File: config.mk
export PLATFORM = ihp-sg13g2
export DESIGN_NAME = alu_div_unit
export DESIGN_NICKNAME = d
export VERILOG_FILES = /design/src/rtl/alu_div_unit.sv
export SDC_FILE = /design/constraint.sdc
export NUM_CORES = 1
export LEC_CHECK = 0
export BUFFER_PORTS_ARGS = -buffer_cell sg13g2_buf_2
export CELL_PAD_IN_SITES_DETAIL_PLACEMENT = 0
export CELL_PAD_IN_SITES_GLOBAL_PLACEMENT = 2
export CORE_ASPECT_RATIO = 2
export CORE_MARGIN = 20
export CORE_UTILIZATION = 39
export DETAILED_ROUTE_END_ITERATION = 12
export PLACE_DENSITY_LB_ADDON = 0.12
export SLEW_MARGIN = 20
export SYNTH_ARGS = -nofsm -noshare
export SYNTH_HDL_FRONTEND = slang
export SYNTH_SLANG_ARGS = --single-unit
File: constraint.sdc
create_clock -name clk -period 3.5 [get_ports clk]
set_input_delay 0.175 -clock clk [delete_from_list [all_inputs] [get_ports clk]]
set_output_delay 0.175 -clock clk [all_outputs]
set_load 0.01 [all_outputs]
File: src/rtl/alu_div_unit.sv
// alu_div_unit: multi-cycle radix-2 restoring divider for the DIV/MOD ALU codes.
// It produces one quotient bit per clock. Divide-by-zero and signed overflow finish
// in a single cycle. The result is returned through a start/busy/done handshake.
module alu_div_unit #(
   parameter int DIVw = 32
) (
   input  logic            clk,
   input  logic            rst,
   input  logic            divStart,
   input  logic            divSigned,
   input  logic            divMod,
   input  logic [DIVw-1:0] inDIVa,
   input  logic [DIVw-1:0] inDIVb,
   output logic            divBusy,
   output logic            divDone,
   output logic [DIVw-1:0] outDIV
);

   localparam int CW = $clog2(DIVw + 1);
   localparam logic [DIVw-1:0] MINV = {1'b1, {(DIVw-1){1'b0}}};

   typedef enum logic [1:0] {S_IDLE, S_CALC, S_DONE} state_t;

   state_t          state_q, state_d;
   logic [CW-1:0]   cnt_q, cnt_d;
   logic [DIVw-1:0] rem_q, rem_d;
   logic [DIVw-1:0] quo_q, quo_d;
   logic [DIVw-1:0] bmag_q, bmag_d;
   logic [DIVw-1:0] out_q, out_d;
   logic            negq_q, negq_d;
   logic            negr_q, negr_d;
   logic            mod_q, mod_d;

   logic            div0, ovf;
   logic [DIVw:0]   shifted, trial;
   logic [DIVw-1:0] rem_nx, quo_nx;

   // Magnitude of an operand. The most-negative value maps to itself, read as unsigned.
   function automatic logic [DIVw-1:0] mag(input logic [DIVw-1:0] v, input logic s);
      return (s && v[DIVw-1]) ? (~v + 1'b1) : v;
   endfunction

   // Conditional two's-complement negation for the final sign fix.
   function automatic logic [DIVw-1:0] fix(input logic [DIVw-1:0] v, input logic neg);
      return neg ? (~v + 1'b1) : v;
   endfunction

   // Next-state, datapath step and result selection
   always_comb begin
      state_d = state_q;
      cnt_d   = cnt_q;
      rem_d   = rem_q;
      quo_d   = quo_q;
      bmag_d  = bmag_q;
      out_d   = out_q;
      negq_d  = negq_q;
      negr_d  = negr_q;
      mod_d   = mod_q;

      div0 = (inDIVb == '0);
      ovf  = divSigned && (inDIVa == MINV) && (inDIVb == '1);

      // One restoring step. The partial remainder stays below |b|, so the shifted
      // value fits in DIVw+1 bits and the trial's top bit is a true sign.
      shifted = {rem_q, quo_q[DIVw-1]};
      trial   = shifted - {1'b0, bmag_q};
      rem_nx  = trial[DIVw] ? shifted[DIVw-1:0] : trial[DIVw-1:0];
      quo_nx  = {quo_q[DIVw-2:0], ~trial[DIVw]};

      case (state_q)
         S_IDLE: begin
            if (divStart) begin
               mod_d = divMod;
               if (div0 || ovf) begin
                  if (div0) out_d = divMod ? inDIVa : '1;
                  else      out_d = divMod ? '0 : MINV;
                  state_d = S_DONE;
               end else begin
                  rem_d   = '0;
                  quo_d   = mag(inDIVa, divSigned);
                  bmag_d  = mag(inDIVb, divSigned);
                  negq_d  = divSigned && (inDIVa[DIVw-1] ^ inDIVb[DIVw-1]);
                  negr_d  = divSigned && inDIVa[DIVw-1];
                  cnt_d   = CW'(DIVw);
                  state_d = S_CALC;
               end
            end
         end
         S_CALC: begin
            rem_d = rem_nx;
            quo_d = quo_nx;
            cnt_d = cnt_q - 1'b1;
            if (cnt_q == CW'(1)) begin
               out_d   = mod_q ? fix(rem_nx, negr_q) : fix(quo_nx, negq_q);
               state_d = S_DONE;
            end
         end
         S_DONE:  state_d = S_IDLE;
         default: state_d = S_IDLE;
      endcase
   end

   // State and datapath registers; reset aborts any operation in flight
   always_ff @(posedge clk or posedge rst) begin
      if (rst) begin
         state_q <= S_IDLE;
         cnt_q   <= '0;
         rem_q   <= '0;
         quo_q   <= '0;
         bmag_q  <= '0;
         out_q   <= '0;
         negq_q  <= 1'b0;
         negr_q  <= 1'b0;
         mod_q   <= 1'b0;
      end else begin
         state_q <= state_d;
         cnt_q   <= cnt_d;
         rem_q   <= rem_d;
         quo_q   <= quo_d;
         bmag_q  <= bmag_d;
         out_q   <= out_d;
         negq_q  <= negq_d;
         negr_q  <= negr_d;
         mod_q   <= mod_d;
      end
   end

   assign divBusy = (state_q != S_IDLE);
   assign divDone = (state_q == S_DONE);
   assign outDIV  = out_q;

endmodule

# [Yosys cells after proc, flatten, opt, wreduce, memory -nomap -nowiden]
# Index checks and enable logic that the tools add are counted.
[totals] reg_bits=139 in_bits=69 elab_cells=72
[op_classes] add_sub_neg=6 n_eq_ne=9 muxes=26 bitwise=7 n_reduce_logical=15
[op_table] op="$mux W32" count=16
[op_table] op="$pmux W32 S2" count=3
[op_table] op="$add A32 B1 Y32 const B" count=4
[op_table] op="$not A32 Y32" count=4
[op_table] op="$eq A32 B32 Y1 const B" count=2
[op_table] op="$sub A33 B32 Y33" count=1
[op_table] op="$logic_not A32 Y1" count=1
[op_table] op="$mux W6" count=2
[op_table] op="$pmux W6 S2" count=1
[op_table] op="$ne A2 B2 Y1 const B" count=4
[op_table] op="$eq A6 B1 Y1 const B" count=1
[op_table] op="$mux W2" count=3
[op_table] op="$reduce_and A3 Y1" count=2
[op_table] op="$sub A6 B1 Y6 const B" count=1
[op_table] op="$logic_and A1 B1 Y1" count=5
[op_table] op="$pmux W2 S2" count=1
[op_table] op="$reduce_and A2 Y1" count=2
[op_table] op="$reduce_and A4 Y1" count=1
[op_table] op="$reduce_bool A2 Y1" count=2
[op_table] op="$eq A2 B1 Y1 const B" count=1
[op_table] op="$eq A2 B2 Y1 const B" count=1
[op_table] op="$logic_not A2 Y1" count=1
[op_table] op="$not A1 Y1" count=2
[op_table] op="$logic_or A1 B1 Y1" count=1
[op_table] op="$xor A1 B1 Y1" count=1

# [Longest topological paths before layout]
# Gate-level depths: netlist of run 1.
[depth] word_depth=8 ltp_mapped=24 mapped_depth_nobuf=14

# [Worst setup path before layout of run 1]
# OpenSTA, ideal clock, no wires.
[synth_path] kind="register to register" startpoint="register rem_q[9]" endpoint="register out_q[31], in the netlist outDIV[31]" setup_time_ns=0.138 t_arrival_ns=2.731 path_slack_ns=0.631 path_stages_with_launch=25 n_path_buf=10 period_less_slack_ns=2.869 path_cell_list="dfrbpq_1 > buf_16 > or2_1 > a221oi_1 > buf_2 > and2_2 > buf_8 > a21o_2 > buf_8 > o21ai_1 > a221oi_1 > buf_4 > and2_2 > buf_8 > buf_16 > nand4_1 > a221oi_1 > buf_4 > nand4_1 > buf_4 > or4_1 > buf_4 > nor4_2 > a21oi_1 > a221oi_1"
[synth_between] elab_chain_cells=8 word_cells_on_any_way=12
[synth_rtl] element="from (decl)" line="26" source="logic [DIVw-1:0] rem_q, rem_d;"
[synth_rtl] element="from (signal assigned)" line="118" source="rem_q <= rem_d;"
[synth_rtl] element="$sub A33 B32 Y33" line="66" source="trial = shifted - {1'b0, bmag_q};"
[synth_rtl] element="$mux W32 / $not A1 Y1 (equally long branches)" line="67, 68"
[synth_rtl] element="$not A32 Y32" line="45" source="return neg ? (~v + 1'b1) : v;"
[synth_rtl] element="$add A32 B1 Y32" line="45"
[synth_rtl] element="$mux W32" line="45"
[synth_rtl] element="$mux W32 *" line="94" source="out_d = mod_q ? fix(rem_nx, negr_q) : fix(quo_nx, negq_q);"
[synth_rtl] element="$mux W32 *" line="93" source="if (cnt_q == CW'(1)) begin"
[synth_rtl] element="$pmux W32 S2 *" line="70" source="case (state_q)"
[synth_rtl] element="to (signal assigned)" line="121" source="out_q <= out_d;"
[synth_rtl] element="to (decl)" line="29" source="logic [DIVw-1:0] out_q, out_d;"
# Every way passes the cells marked *; elsewhere a longest branch is shown, timed or not. The select of a mux whose other input is x is not followed.
# A chain may end at the register's enable or synchronous reset.

# [Worst setup path in the final report of run 1]
[layout_path] startpoint="register rem_q[1]" endpoint="register out_q[31], in the netlist outDIV[31]"
# Same word-level chain as after synthesis.

==> results.txt, run 1 <==
layout cell share with drive strength beyond 1 - 9.83%
CP Max Fanout - 7
# port buffers - 102
Cell Chain, Critical Path - nand2b_2 -> nand3_1 -> nand4_1 -> buf_1 -> a21oi_2 -> nor4_1 -> nor4_2 -> and4_1 -> a221oi_1 -> a221oi_1 -> buf_2 -> nand4_1 -> buf_1 -> or4_1 -> nor4_2 -> a21oi_1 -> a221oi_1
worst endpoint data arrival time - 3.49 ns
Final setup viols - 0
Die ar. - 85700 µm²
Final Critical Period - 3.33 ns
DR pass1 iterations - 5
Hold WC Path Type - primary input to flop
worst hold slack - 0.121 ns
Pwr Density - 527 nW/µm²
Syn Nets - 2018
Pleak - 2.32 µW
CTS tree - built
CP Launch Type - flop
number of CTS-inserted buffers - 49
CP dominant cell by count - a221oi_1
status - finished with violations
final setup margin - 0.170 ns
tap cell count - 0
DP Wirelength - 65300 µm
initial antenna violation count - 0
crit path capture type - flop
vias in the first global route - 13600
CORE AREA - 62100 µm²
Max Root-Sink Buffers - 3
vias per inst - 7.19
final-report max-slew violation count - 0
pin count of the biggest net entering global routing - 17
grt total ovfl - 0
Starting Density - 39.5%
clock sinks - 139
ANT cells - 0
Seq cells post-synth - 139
Max Cap Violations - 0
fmax - 0.300 GHz
dpl ws - 0.0115 ns
WS Path Type - flop to flop
clk root buf - buf_16
max-fanout violation count - 1
worst rel slew slack - 68.5%
# DRC - 0
failing checks - fanout limit
Peak supply drop - 9.72 mV
Syn Area/Cell - 12.6 µm²
Clock Skew - 0.0115 ns
num rows - 93
Slowest Stage Delay on Critical Path - 0.35 ns
H-tree depth - 5
crit share post-route - 95.1%
drt total wl - 77900 µm
die extent in x - 217 µm
gp weighted congestion - 0.559
Yosys warning count - 1
Ports - 103
fin nets - 2084
Critical Path RT - 3.66 ns
initial drt markers - 1305
Cells after Synth - 1949
via count - 14500
Seq/Total Area, Yosys - 27.8%
Slew @ Worst Pin - 0.789 ns
first-pass GRT wire length - 111000 µm
Tot Pwr - 14100 µW
Max stage delay cell, worst path - nor4_2
worst skew pair latency - 0.30 ns
ANT nets after route - 0
top_reg_cell synth - dfrbpq_1
drt wl/cell - 38.5 µm
Worst-path clk slew - 0.02 ns
Synth cell types - 41
Die H - 394 µm
aggregate global-route resource usage - 12.0%
Syn Std Cell Area - 24500 µm²
Fin. Hold Viols - 0
Synth-to-Final Area Change - 8.90%
[Yosys cell counts, types with 44 or more instances]
cell / n / share of area [%]
o21ai_1: 230 / 8.5
inv_1: 74 / 1.6
xor2_1: 66 / 3.9
xnor2_1: 107 / 6.3
a21oi_1: 114 / 4.2
buf_2: 59 / 2.2
dfrbpq_1: 139 / 28
a22oi_1: 52 / 2.3
nand2b_1: 67 / 2.5
a221oi_1: 54 / 3.2
nor2_1: 161 / 4.8
nand3_1: 79 / 2.9
buf_1: 203 / 6.0
nor3_1: 44 / 1.6
nand2_1: 171 / 5.1
[critical path, delay by kind of cell, from the launching register on]
family | cells | cell delay (ns)
and+or+nand+nor | 9 | 1.80
AOI/OAI and AO/OA | 5 | 0.69
buffers and inverters | 3 | 0.47
DFF | 1 | 0.22
[placed cells by master (no fill, tap or decap), drive strengths merged]
master	instances
a21o	19
xor2	66
buf	355
a221oi	54
nor2	162
or4	17
nand3b	12
nor3	47
a22oi	52
nor4	37
nand3	79
or2	23
dfrbpq	139
o21ai	230
nand2	173
nand4	36
and3	9
xnor2	107
nor2b	45
nand2b	68
a21oi	118
or3	18
and4	16
mux2	20
and2	36
inv	86
[registers in the layout, summed over array words and instances, names as in the netlist]
name     flops
mod_q        1
negq_q       1
rem_q       32
quo_q       32
outDIV      32
cnt_q        6
bmag_q      32
negr_q       1
state_q      2
[power by group]
group          internal (µW)  switching, µW  total (µW)
Combinational           2670           4700        7370
Sequential              3260            665        3920
Clock                   2030            750        2790
[routing by layer]
layer / vias up / part of all wire [%] / routed length (µm) / global-route usage (%)
Metal1: 6851 / - / - / -
Metal3: 604 / 35 / 27500 / 14.6
Metal5: - / 0.062 / 48 / 0
Metal2: 7086 / 56 / 43400 / 34.1
Metal4: 8 / 8.9 / 6930 / 2.03
[logic make-up (layout without fill, tap and decap cells)]
family / Yosys count / in the layout / share of synthesized area, %
buffers and inverters: 366 / 441 / 12.3
XOR/XNOR: 173 / 173 / 10.3
AO/OA/AOI/OAI: 473 / 473 / 19.5
flip-flops: 139 / 139 / 27.8
AND/OR/NAND/NOR: 778 / 778 / 28.7
multiplexers: 20 / 20 / 1.48
[area by class of cell]
| type | count | area, µm² |
|---|---|---|
| clock inverter | 11 | 59.9 |
| fill | 4050 | 35400 |
| clock buffer | 49 | 2220 |
| inverter | 75 | 410 |
| timing repair buffer | 306 | 2480 |
| sequential | 139 | 6810 |
| multi-input combinational | 1444 | 14700 |
[path summary, 6_finish.rpt]
kind,depth (start not counted),startpoint,to,slack [ns]
max in group asynchronous,5,rst,outDIV[18],2.31
worst min-delay path,3,divSigned,negq_q,0.12
worst min register to register,2,outDIV[23],outDIV[23],0.28
worst max-delay path,17,rem_q[1],outDIV[31],0.17
worst max register to register,17,rem_q[1],outDIV[31],0.17
min in group asynchronous,3,rst,cnt_q[0],0.50
[through the flow]
stage	setup TNS, ns	instances	utilization (%)	cell area [µm²]
2_1_floorplan	0	1949	-	24500
4_1_cts	0	2012	42.8	26600
3_5_place_dp	0	1952	39.1	24300
3_3_place_gp	0	1952	39.1	24300
5_1_grt	-0.0358	2024	43.0	26700
6_report	0	2024	43.0	26700
[timing repair]
item | CTS | global route
endpoints found under the setup margin | 0 | 21
hold buffers | 0 | 0
gates resized for setup | 0 | 3
setup buffers | 0 | 12
No activity file was read; power rests on OpenSTA's default activity.
==> inputs of run 2 (changes only) <==
==> constraint.sdc (replaced) <==
create_clock -name clk -period 3.5 [get_ports clk]
set_input_delay 0.175 -clock clk [delete_from_list [all_inputs] [get_ports clk]]
set_output_delay 0.175 -clock clk [all_outputs]
set_load 0.1 [all_outputs]
==> results.txt, run 2 (same netlist as run 1, synthesis figures left out) <==
Die H - 394 µm (unchanged)
grt Metal4 use - 2.01% (was 2.03%)
Slew @ Worst Pin - 0.841 ns (was 0.789 ns)
CP Max Fanout - 7 (unchanged)
clock sinks - 139 (unchanged)
Clock Skew - 0.0134 ns (was 0.0115 ns)
crit path launch - rem_q[1] (unchanged)
gp weighted congestion - 0.557 (was 0.559)
hold path startpoint - inDIVb[31] (was divSigned)
hold path endpoint - bmag_q[31] (was negq_q)
CORE AREA - 62100 µm² (unchanged)
Die ar. - 85700 µm² (unchanged)
Synth-to-Final Area Change - 8.52% (was 8.90%)
most frequent cells in the layout - 230 x o21ai_1, 185 x buf_1, 171 x nand2_1 (unchanged)
worst rel slew slack - 66.5% (was 68.5%)
initial antenna violation count - 0 (unchanged)
status - finished with violations (unchanged)
H-tree depth - 5 (unchanged)
DP Wirelength - 65100 µm (was 65300 µm)
num rows - 93 (unchanged)
ANT nets after route - 0 (unchanged)
Max Cap Violations - 0 (unchanged)
clk root buf - buf_16 (unchanged)
R2R Path End - outDIV[21] (was outDIV[31])
post-route insts no fill - 2016 (was 2024)
max-fanout violation count - 1 (unchanged)
Pwr Density - 549 nW/µm² (was 527 nW/µm²)
RSZ-0062 raised after global routing - no
Fin. Hold Viols - 0 (unchanged)
drt wl/cell - 38.6 µm (was 38.5 µm)
GRT busiest layer - Metal2 (unchanged)
# port buffers - 102 (unchanged)
crit share post-route - 94.7% (was 95.1%)
Worst-path clk slew - 0.02 ns (about the same)
Peak supply drop - 24.8 mV (was 9.72 mV)
fmax - 0.302 GHz (was 0.300 GHz)
# DRC - 0 (unchanged)
failing checks - fanout limit (unchanged)
Final Critical Period - 3.31 ns (was 3.33 ns)
R2R setup slack - 0.19 ns (was 0.17 ns)
commonest non-fill, non-tap cell in the layout - o21ai_1 (unchanged)
worst endpoint data arrival time - 3.47 ns (was 3.49 ns)
Ports - 103 (unchanged)
final-report max-slew violation count - 0 (unchanged)
die extent in x - 217 µm (unchanged)
Hold WC Path Type - primary input to flop (unchanged)
via count - 14500 (about the same)
crit path capture type - flop (unchanged)
first-pass GRT wire length - 111000 µm (about the same)
Min-Delay Path Depth - 3 (unchanged)
worst skew pair latency - 0.30 ns (about the same)
WS Path Type - flop to flop (unchanged)
tap cell count - 0 (unchanged)
Pleak - 2.34 µW (was 2.32 µW)
CTS Hold Buffers Added - 0 (unchanged)
TNS Setup - 0 ns (unchanged)
vias per inst - 7.21 (was 7.19)
fin nets - 2076 (was 2084)
CP Launch Type - flop (unchanged)
aggregate global-route resource usage - 12.0% (about the same)
Critical Path RT - 3.66 ns (about the same)
R2R depth - 15 (was 17)
initial drt markers - 1122 (was 1305)
placed insts - 1953 (was 1952)
CTS tree - built (unchanged)
ANT cells - 0 (unchanged)
number of CTS-inserted buffers - 49 (unchanged)
Metal3 Track Usage GR - 14.8% (was 14.6%)
DR pass1 iterations - 5 (unchanged)
grt total ovfl - 0 (unchanged)
Max Root-Sink Buffers - 3 (unchanged)
launching point of the worst reg2reg path - rem_q[1] (unchanged)
Starting Density - 39.5% (unchanged)
global routing usage on Metal2 - 33.7% (was 34.1%)
vias in the first global route - 13800 (was 13600)
drt total wl - 77700 µm (was 77900 µm)
Final setup viols - 0 (unchanged)
layout cell share with drive strength beyond 1 - 9.42% (was 9.83%)
pin count of the biggest net entering global routing - 17 (unchanged)
==> run 2: per-layer routing <==
metal | vias up | wire [µm]
Metal5 | - | 11
Metal4 | 6 | 7680
Metal3 | 673 | 27800
Metal2 | 7023 | 42200
Metal1 | 6830 | -
==> run 2: cell type report <==
cell class | instances | area [µm²]
multi-input combinational | 1444 | 14700
timing repair buffer | 298 | 2400
clock buffer | 49 | 2220
fill | 4015 | 35500
sequential | 139 | 6810
clock inverter | 11 | 59.9
inverter | 75 | 410
==> run 2: report_power, final <==
part | switching, µW | internal (µW) | total, µW
clock network | 757 | 2040 | 2790
registers | 674 | 3260 | 3930
logic | 5230 | 2630 | 7870
==> run 2: what timing repair did <==
action,in CTS,in global routing
resized for setup,0,1
setup buffers,0,3
endpoints found under the setup margin,0,16
==> run 2: how the worst max path moves through the flow <==
stage | end | depth (start not counted)
6_report | outDIV[21] | 15
3_5_place_dp | outDIV[21] | 15
2_1_floorplan | outDIV[31] | 24
3_3_place_gp | outDIV[30] | 14
5_1_grt | outDIV[31] | 16
4_1_cts | outDIV[31] | 16
==> run 2: critical path, cell delays in order (launching register included) <==
cell and delay [ns]:
dfrbpq_1 0.23, nand2b_2 0.16, nand3_1 0.08, nand4_1 0.26, buf_1 0.16, a21oi_2 0.19, nor4_1 0.11, nor4_2 0.34
and4_1 0.26, a221oi_1 0.10, a221oi_1 0.25, nand4_1 0.39, nor4_2 0.25, mux2_1 0.20, nand2b_1 0.09, a22oi_1 0.10
==> run 2: stage by stage <==
stage / worst slack (ns) / util (%) / hold slack, ns / total power (µW) / area (µm²)
2_1_floorplan: 0.631 / - / 0.259 / 9630 / 24500
3_3_place_gp: 0.152 / 39.1 / 0.272 / 11700 / 24300
3_5_place_dp: 0.144 / 39.1 / 0.276 / 11700 / 24300
4_1_cts: 0.106 / 42.8 / 0.0425 / 14600 / 26600
5_1_grt: 0.000220 / 42.8 / 0.0807 / 15500 / 26600
6_report: 0.185 / 42.8 / 0.112 / 14600 / 26600
